--- config.mk ---
export PLATFORM = ihp-sg13g2
export DESIGN_NAME = relin_keyswitch
export DESIGN_NICKNAME = d
export VERILOG_FILES = /design/src/rtl/relin_keyswitch_pkg.sv /design/src/rtl/relin_keyswitch_gadget_digit_mac.sv /design/src/rtl/relin_keyswitch.sv
export SDC_FILE = /design/constraint.sdc
export NUM_CORES = 1
export LEC_CHECK = 0
export BUFFER_PORTS_ARGS = -buffer_cell sg13g2_buf_2
export CORE_MARGIN = 24
export CORE_UTILIZATION = 58
export DETAILED_ROUTE_END_ITERATION = 6
export PLACE_DENSITY = 0.85
export SLEW_MARGIN = 30
export SYNTH_ARGS = -nofsm -noshare
export SYNTH_HDL_FRONTEND = slang
export SYNTH_HIERARCHICAL = 1
export SYNTH_SLANG_ARGS = --single-unit
--- constraint.sdc ---
create_clock -name clk -period 3.2 [get_ports clk]
set_input_delay 0.48 -clock clk [delete_from_list [all_inputs] [get_ports clk]]
set_output_delay 0.48 -clock clk [all_outputs]
set_load 0.05 [all_outputs]
--- src/rtl/relin_keyswitch_pkg.sv ---
// Shared types, constants and modular-arithmetic helpers for the
// relinearization key-switch stage.
//   word_t     : one coefficient, values in [0,Q) after reduction
//   vec_t      : N coefficients
//   wide_vec_t : N coefficients at digit*key product width
//   CT_t       : degree-1 ciphertext (a, b)
//   state_t    : key-switch FSM states
package relin_keyswitch_pkg;

    localparam int N          = 4;
    localparam int Q          = 17;
    localparam int BASE       = 4;
    localparam int NUM_DIGITS = 3;
    localparam int LOG_BASE   = $clog2(BASE);
    localparam int W          = $clog2(Q);
    localparam int WW         = W + LOG_BASE;
    localparam int CNT_W      = (NUM_DIGITS > 1) ? $clog2(NUM_DIGITS) : 1;

    localparam logic [W:0]       Q_ADD      = Q[W:0];
    localparam logic [WW-1:0]    Q_WIDE     = Q[WW-1:0];
    localparam logic [CNT_W-1:0] LAST_DIGIT = CNT_W'(NUM_DIGITS - 1);

    // Elaboration-time sanity of the gadget parameters.
    localparam bit BASE_IS_POW2   = (BASE == (1 << LOG_BASE));
    localparam bit DIGITS_COVER_Q = ((BASE ** NUM_DIGITS) > Q);

    typedef logic [W-1:0]           word_t;
    typedef logic [N-1:0][W-1:0]    vec_t;
    typedef logic [N-1:0][WW-1:0]   wide_vec_t;

    typedef struct packed {
        vec_t a;
        vec_t b;
    } CT_t;

    typedef enum logic [1:0] {
        IDLE   = 2'd0,
        DECOMP = 2'd1,
        FINAL  = 2'd2,
        DONE   = 2'd3
    } state_t;

    // Reduce a product-width value into [0,Q).
    function automatic word_t reduce_mod_q(input logic [WW-1:0] x);
        logic [WW-1:0] r;
        r = x % Q_WIDE;
        return r[W-1:0];
    endfunction

    // Both operands are already in [0,Q), so one conditional subtract suffices.
    function automatic word_t add_mod_q(input word_t a, input word_t b);
        logic [W:0] s;
        s = {1'b0, a} + {1'b0, b};
        if (s >= Q_ADD) begin
            s = s - Q_ADD;
        end
        return s[W-1:0];
    endfunction

endpackage

--- src/rtl/relin_keyswitch_gadget_digit_mac.sv ---
// gadget_digit_mac: one coefficient lane of the digit multiply-accumulate.
//   acc      : running accumulator, in [0,Q)
//   digit    : current base-BASE digit of the residual
//   key      : matching relinearization-key coefficient (any W-bit value)
//   acc_next : (acc + digit*key) mod Q
module gadget_digit_mac
    import relin_keyswitch_pkg::*;
(
    input  word_t               acc,
    input  logic [LOG_BASE-1:0] digit,
    input  word_t               key,
    output word_t               acc_next
);

    logic [WW-1:0] prod;

    assign prod     = {{W{1'b0}}, digit} * {{LOG_BASE{1'b0}}, key};
    assign acc_next = add_mod_q(acc, reduce_mod_q(prod));

endmodule

--- src/rtl/relin_keyswitch.sv ---
// relin_keyswitch: turns a degree-2 product (d0, d1, d2) into a degree-1
// ciphertext by gadget-decomposing d2 one digit per cycle and accumulating
// each digit against the relinearization key pair for that digit.
//   clk, rst_n        : clock, synchronous active-low reset
//   in_valid/in_ready : input handshake for in_d0/in_d1/in_d2
//   key_idx           : digit index whose key pair must appear on key_a/key_b
//                       in the same cycle (combinational lookup outside)
//   out_valid/out_ready, out_ct : result handshake and ciphertext
//   state_dbg         : current FSM state for observation
//
// Handshakes: a transfer happens on a rising edge where valid and ready are
// both high. in_ready is high only in IDLE. out_valid is high only in DONE,
// where out_ct stays constant until out_ready is seen; no new input is taken
// in the DONE cycle even when the output transfer happens then.
module relin_keyswitch
    import relin_keyswitch_pkg::*;
(
    input  logic             clk,
    input  logic             rst_n,
    input  logic             in_valid,
    output logic             in_ready,
    input  vec_t             in_d0,
    input  vec_t             in_d1,
    input  vec_t             in_d2,
    output logic [CNT_W-1:0] key_idx,
    input  vec_t             key_a,
    input  vec_t             key_b,
    output logic             out_valid,
    input  logic             out_ready,
    output CT_t              out_ct,
    output state_t           state_dbg
);

    if (!BASE_IS_POW2) begin : g_base_check
        $error("BASE must be a power of two");
    end
    if (!DIGITS_COVER_Q) begin : g_digit_check
        $error("BASE**NUM_DIGITS must exceed Q");
    end

    state_t           state, state_next;
    logic [CNT_W-1:0] cnt;
    vec_t             d0_q, d1_q, residual;
    vec_t             acc_a, acc_b;
    vec_t             acc_a_next, acc_b_next;
    CT_t              ct_q;

    // Two MAC lanes per coefficient; the low digit of the residual drives both.
    for (genvar j = 0; j < N; j++) begin : g_lane
        gadget_digit_mac u_mac_a (
            .acc      (acc_a[j]),
            .digit    (residual[j][LOG_BASE-1:0]),
            .key      (key_a[j]),
            .acc_next (acc_a_next[j])
        );
        gadget_digit_mac u_mac_b (
            .acc      (acc_b[j]),
            .digit    (residual[j][LOG_BASE-1:0]),
            .key      (key_b[j]),
            .acc_next (acc_b_next[j])
        );
    end

    always_comb begin
        state_next = state;
        in_ready   = 1'b0;
        out_valid  = 1'b0;
        key_idx    = '0;
        case (state)
            IDLE: begin
                in_ready = 1'b1;
                if (in_valid) begin
                    state_next = DECOMP;
                end
            end
            DECOMP: begin
                key_idx = cnt;
                if (cnt == LAST_DIGIT) begin
                    state_next = FINAL;
                end
            end
            FINAL: begin
                state_next = DONE;
            end
            DONE: begin
                out_valid = 1'b1;
                if (out_ready) begin
                    state_next = IDLE;
                end
            end
            default: begin
                state_next = IDLE;
            end
        endcase
    end

    always_ff @(posedge clk) begin
        if (!rst_n) begin
            state    <= IDLE;
            cnt      <= '0;
            d0_q     <= '0;
            d1_q     <= '0;
            residual <= '0;
            acc_a    <= '0;
            acc_b    <= '0;
            ct_q     <= '0;
        end else begin
            state <= state_next;
            case (state)
                IDLE: begin
                    if (in_valid) begin
                        for (int j = 0; j < N; j++) begin
                            d0_q[j]     <= reduce_mod_q({{LOG_BASE{1'b0}}, in_d0[j]});
                            d1_q[j]     <= reduce_mod_q({{LOG_BASE{1'b0}}, in_d1[j]});
                            residual[j] <= reduce_mod_q({{LOG_BASE{1'b0}}, in_d2[j]});
                        end
                        acc_a <= '0;
                        acc_b <= '0;
                        cnt   <= '0;
                    end
                end
                DECOMP: begin
                    acc_a <= acc_a_next;
                    acc_b <= acc_b_next;
                    for (int j = 0; j < N; j++) begin
                        residual[j] <= residual[j] >> LOG_BASE;
                    end
                    cnt <= cnt + 1'b1;
                end
                FINAL: begin
                    for (int j = 0; j < N; j++) begin
                        ct_q.b[j] <= add_mod_q(d0_q[j], acc_b[j]);
                        ct_q.a[j] <= add_mod_q(d1_q[j], acc_a[j]);
                    end
                end
                default: begin
                end
            endcase
        end
    end

    assign out_ct    = ct_q;
    assign state_dbg = state;

endmodule

==> results of run 1 <==
## through the flow
| stage | setup WS (ns) | TNS (ns) | total power (uW) | cells |
|---|---|---|---|---|
| floorplan | 0.126 | 0 | 3900 | 3179 |
| global placement | -0.0191 | -0.0191 | 4050 | 3364 |
| detailed placement | -0.143 | -1.16 | 4130 | 3364 |
| CTS | 0.00716 | 0 | 6360 | 3430 |
| global route | -0.0629 | -0.280 | 6700 | 3485 |
| finish | 0.148 | 0 | 6430 | 3485 |
## placed cells by master, fill, tap and decap left out, types with 20 or more instances in the layout
cell type | netlist | routed
a21o_1 | 69 | 69
nand2_2 | 29 | 31
nor3_1 | 104 | 103
o21ai_1 | 287 | 287
a221oi_1 | 73 | 73
and3_1 | 31 | 31
nand4_1 | 72 | 72
nand2_1 | 194 | 192
buf_1 | 91 | 315
a21oi_1 | 198 | 193
xor2_1 | 56 | 56
nand3_1 | 146 | 146
nor4_2 | 20 | 20
nand3b_1 | 68 | 68
and4_1 | 40 | 39
nand2b_1 | 86 | 84
dfrbpq_1 | 144 | 136
tiehi | 1 | 144
buf_8 | 34 | 37
mux2_1 | 34 | 34
buf_2 | 72 | 177
inv_1 | 125 | 141
or4_1 | 20 | 20
or2_1 | 93 | 91
and2_1 | 147 | 147
nor2_1 | 325 | 325
a22oi_1 | 142 | 142
a21oi_2 | 20 | 25
xnor2_1 | 129 | 129
nor2b_1 | 49 | 49
## state kept, by name, indices dropped and copies added (netlist names)
register / cells
acc_b: 20
d1_q: 20
d0_q: 20
cnt: 2
out_ct: 40
state_dbg: 2
residual: 20
acc_a: 20
## synthesized netlist by cell type (20+ instances only)
library cell  count  area, um^2
buf_2            72         653
and4_1           40         581
nand3_1         146        1320
xor2_1           56         813
inv_1           125         680
and2_1          147        1330
and3_1           31         394
dfrbpq_1        144        7050
or4_1            20         290
a21oi_1         198        1800
or2_1            93         844
nor2b_1          49         445
nand4_1          72         784
buf_4            49         711
buf_1            91         660
a21o_1           69         876
a22oi_1         142        1540
buf_8            34         802
nand3b_1         68         864
mux2_1           34         617
xnor2_1         129        1870
nor2_1          325        2360
nand2b_1         86         780
nor4_2           20         435
o21ai_1         287        2600
nor3_1          104         943
a221oi_1         73        1060
nand2_1         194        1410
a21oi_2          20         290
nand2_2          29         316
## routing by layer
| layer | global-route usage | wire (um) | up-vias | share of wire |
|---|---|---|---|---|
| Metal5 | 0 | 33 | - | 0.00039 |
| Metal2 | 0.318 | 44100 | 10600 | 0.52 |
| Metal1 | - | - | 11500 | - |
| Metal3 | 0.158 | 32200 | 1375 | 0.38 |
| Metal4 | 0.00922 | 7600 | 17 | 0.091 |
## worst register-to-register path: cells and delay by family, from the launching register on
kind,cells,stage delay [ns]
xor gates and xnor gates,2,0.27
DFF,1,0.23
and+or+nand+nor,5,0.62
buffers and inverters,5,0.55
AOI/OAI and AO/OA,10,1.26
## report_power, final
group	total, uW	internal, uW	switching (uW)
sequential	2590	2530	64.3
combinational	1610	644	968
clock	2230	1500	726
total	6430	4670	1760
## repair_timing
| item | CTS | global route |
|---|---|---|
| setup buffers | 1 | 55 |
| setup endpoints to repair | 1 | 31 |
| pin swaps | 1 | 62 |
| gates resized for setup | 0 | 52 |
## path summary, 6_finish.rpt
| check | startpoint | end | slack, ns | cells past startpoint |
|---|---|---|---|---|
| worst max-delay path | residual[5]$_SDFFE_PN0P_ | acc_a[6]$_SDFFE_PN0P_ | 0.15 | 22 |
| worst min-delay path | out_ct[35]$_SDFFE_PN0P_ | out_ct[35]$_SDFFE_PN0P_ | 0.28 | 2 |
| worst max register to register | residual[5]$_SDFFE_PN0P_ | acc_a[6]$_SDFFE_PN0P_ | 0.15 | 22 |
| worst min register to register | out_ct[35]$_SDFFE_PN0P_ | out_ct[35]$_SDFFE_PN0P_ | 0.28 | 2 |
## final cells by class
type | count | area, um^2 | area share
multi-input cells | 2502 | 25600 | 0.638
flip-flops and latches | 144 | 7070 | 0.176
repair buffers | 505 | 4120 | 0.103
clock buffers | 49 | 1500 | 0.0375
tie cells | 144 | 1050 | 0.0261
inverters | 125 | 680 | 0.0170
clock inverters | 16 | 87.1 | 0.00217
## kinds of logic after synthesis
group           share of synthesized area
compound gates                      0.224
mux                                0.0167
buf+inv                             0.116
flops                               0.192
xor+xnor                           0.0729
simple gates                        0.378
other cells                      0.000197
==> metrics, run 1 <==
fin nets 3575; Filler cells 3344; Seq cells post-synth 144; initial antenna violation count 0; first-pass GRT wire length 132000 um; DRT iter0 DRCs 2094; total of max-cap violations 0; average cell area after synthesis 12.1 um^2; Power Density 160 mW/mm^2; crit start category flop; Initial Util 0.586; WHS 0.284 ns; Synth Warn # 11; HP Class flop to flop; TAP cells 0; final wirelength 83900 um; total track usage 0.117; crit path cell chain buf_4, buf_2, a22oi_1, a21o_1, o21ai_1, o21ai_1, buf_1, a21o_1, a221oi_1, nand2b_1, xnor2_1, nand3b_1, nand2b_1, a21oi_2, a221oi_1, buf_2, buf_1, o21ai_1, nand4_1, xor2_1, a22oi_1, nor2_1; CTS tree done; routed vias 23500; share of layout cells above drive strength 1 0.107; Syn Inst Count 3036; Post-Syn Area 0.0368 mm^2; Slowest Stage Delay on Critical Path 0.23 ns; DRC 0; Hold Violations, Final 0; Clock Root Buffer buf_8; Die W 300 um; DP HPWL 66800 um; IO Pins 150; fmax 328 MHz; Worst Path Max Fanout 8; cts bufs inserted 49; Clk pin slew, worst setup/hold paths 0.03 ns; Initial DRT Pass Iterations 5; slew margin rel. 0.836; Routed Antenna Nets 0; max-slew violations 0; count of port buffers added during placement 149; vias in the first global route 21000; vias per cell 6.74; leak pwr 1.64 uW; Crit path top cell by count o21ai_1; clk buf depth 3; Post-DP Area 0.0379 mm^2; max-fanout violation count 1; post-layout util 0.637; unrepaired setup endpoints after global routing yes; Final Wtd Congestion 0.547; Peak VDD IR 3130 uV; post-synthesis sequential area ratio 0.192; Slew @ Worst Pin 0.412 ns; Top Family by Delay on Critical Path compound AO/OA/AOI/OAI gates; critical setup path kind flop to flop; Clock Skew 0.00725 ns; std cell rows 66; final setup vio count 0; ys flop type dfrbpq_1; fin crit period 3.05 ns; Die Y 300 um; CTS sink count 144; Core Area 0.0629 mm^2; remaining global-route overflow 0; worst path required time 3.45 ns; final worst path period share 0.954; synth-to-layout area growth 8.79%; Post-CTS Hold Buffers 0; clock latency on the worst-skew pair 0.38 ns; CTS H-tree lvls 5; CP endpoint kind flop; CP Buf/Inv Count 5; Arr. time, crit path 3.31 ns; WL/cell 24.1 um; antenna diode count 0; synth unique cells 42; Slowest cell on crit path dfrbpq_2; status finished with violations; Total Die Area 0.0900 mm^2; pin count of the biggest net entering global routing 17; failing checks max-fanout violations; design area 0.0401 mm^2
Power figures use the tool's default switching activity.
==> run 2, diff against run 1 <==
- CORE_UTILIZATION: 58 -> 40
- PLACE_DENSITY: 0.85 -> 0.63
==> metrics, run 2 (synthesis results as in run 1) <==
Routed Antenna Nets 0; routed vias 21400; Die Y 351 um; CP endpoint kind flop; clk buf depth 3; total track usage 0.0811; antenna diode count 0; leak pwr 3.28 uW; Arr. time, crit path 3.13 ns; max-slew violations 0; HP Class flop to flop; share of layout cells above drive strength 1 0.104; IO Pins 150; status finished with violations; Core Area 0.0906 mm^2; Power Density 177 mW/mm^2; fin nets 3558; Tot Pwr 7190 uW; Final Wtd Congestion 0.513; Worst Path Max Fanout 8; vias per cell 6.16; r2r setup slk 0.24 ns; total of max-cap violations 0; launching point of the worst reg2reg path residual[11]$_SDFFE_PN0P_; worst path required time 3.37 ns; DRT iter0 DRCs 1070; post-layout util 0.448; CTS H-tree lvls 5; fin crit period 2.96 ns; Total Die Area 0.124 mm^2; final wirelength 79200 um; critical setup path kind flop to flop; Hold Crit Endpoint out_ct[30]$_SDFFE_PN0P_; slew margin rel. 0.759; Hold Path Cell Cnt 2; max-fanout violation count 1; Initial DRT Pass Iterations 5; WHS 0.281 ns; unrepaired setup endpoints after global routing yes; count of port buffers added during placement 149; reg2reg path depth 20; first-pass GRT wire length 124000 um; synth-to-layout area growth 10.2%; Peak VDD IR 8070 uV; commonest non-fill, non-tap cells in the layout nor2_1 (325), buf_1 (301), o21ai_1 (287), a21oi_1 (194), nand2_1 (193); WL/cell 22.8 um; Clock Skew 0.00884 ns; Hold Violations, Final 0; clock latency on the worst-skew pair 0.30 ns; final setup vio count 0; pin count of the biggest net entering global routing 17; TAP cells 0; Reg-to-Reg End acc_b[11]$_SDFFE_PN0P_; DP HPWL 63900 um; std cell rows 79; commonest non-fill, non-tap cell in the layout nor2_1; max reg flops 40; vias in the first global route 20900; Clk pin slew, worst setup/hold paths 0.02 ns; final worst path period share 0.925; CTS sink count 144; Slew @ Worst Pin 0.605 ns; min-delay src out_ct[30]$_SDFFE_PN0P_; fmax 338 MHz; cts bufs inserted 49; crit start category flop; CP startpoint residual[11]$_SDFFE_PN0P_; CTS tree done; failing checks max-fanout violations; Clock Root Buffer buf_16; remaining global-route overflow 0; DRC 0; initial antenna violation count 3; Die W 351 um; Initial Util 0.407
run 2: worst max-delay path by stage:
| stage | endpoint | slack [ns] | cells past startpoint |
|---|---|---|---|
| finish | acc_b[11]$_SDFFE_PN0P_ | 0.24 | 20 |
| CTS | acc_a[1]$_SDFFE_PN0P_ | 0.09 | 20 |
| global placement | acc_a[6]$_SDFFE_PN0P_ | -0.04 | 19 |
| detailed placement | acc_a[6]$_SDFFE_PN0P_ | -0.04 | 19 |
| floorplan | acc_a[11]$_SDFFE_PN0P_ | 0.13 | 19 |
| global route | acc_a[1]$_SDFFE_PN0P_ | -0.02 | 20 |
run 2: layout make-up:
cell class | count | area (um^2)
clock inverters | 16 | 87.1
fillers | 5827 | 50000
repair buffers | 488 | 3970
tie cells | 144 | 1050
inverters | 125 | 680
clock buffers | 49 | 2220
multi-input cells | 2502 | 25500
flip-flops and latches | 144 | 7060
run 2: critical path, stage by stage, from the launching register on:
cell,delay [ns]
dfrbpq_2,0.24
buf_8,0.11
buf_2,0.10
nand2_1,0.08
a221oi_1,0.20
a21oi_1,0.13
o21ai_1,0.14
a22oi_1,0.16
o21ai_1,0.23
a21o_2,0.17
nand4_1,0.16
xnor2_1,0.15
a22oi_1,0.15
a21oi_2,0.09
a221oi_1,0.16
buf_2,0.15
or2_1,0.09
nand4_1,0.10
xor2_1,0.12
a22oi_1,0.09
nor2_1,0.05
run 2: through the flow:
stage / setup TNS, ns / setup slack (ns) / instances / instance area, um^2
CTS: 0 / 0.0899 / 3450 / 40400
floorplan: 0 / 0.126 / 3179 / 37900
global placement: -0.0417 / -0.0417 / 3385 / 38100
detailed placement: -0.0410 / -0.0378 / 3385 / 38100
global route: -0.0198 / -0.0176 / 3468 / 40600
finish: 0 / 0.239 / 3468 / 40600
run 2: what timing repair did:
item | in CTS | in global routing
gates resized for setup | 0 | 23
endpoints found under the setup margin | 0 | 24
hold buffers | 0 | 0
endpoints found under the hold margin | 0 | 0
setup buffers | 0 | 18
run 2: power breakdown:
part           switching (uW)  internal (uW)  total, uW
Sequential               62.5           2530       2590
Clock                     811           2230       3040
Combinational             919            637       1560
run 2: routing by layer:
layer | routed length, um | GRT usage
Metal2 | 37700 | 0.177
Metal3 | 39900 | 0.149
Metal5 | 65 | 0
Metal4 | 1570 | 0.000274
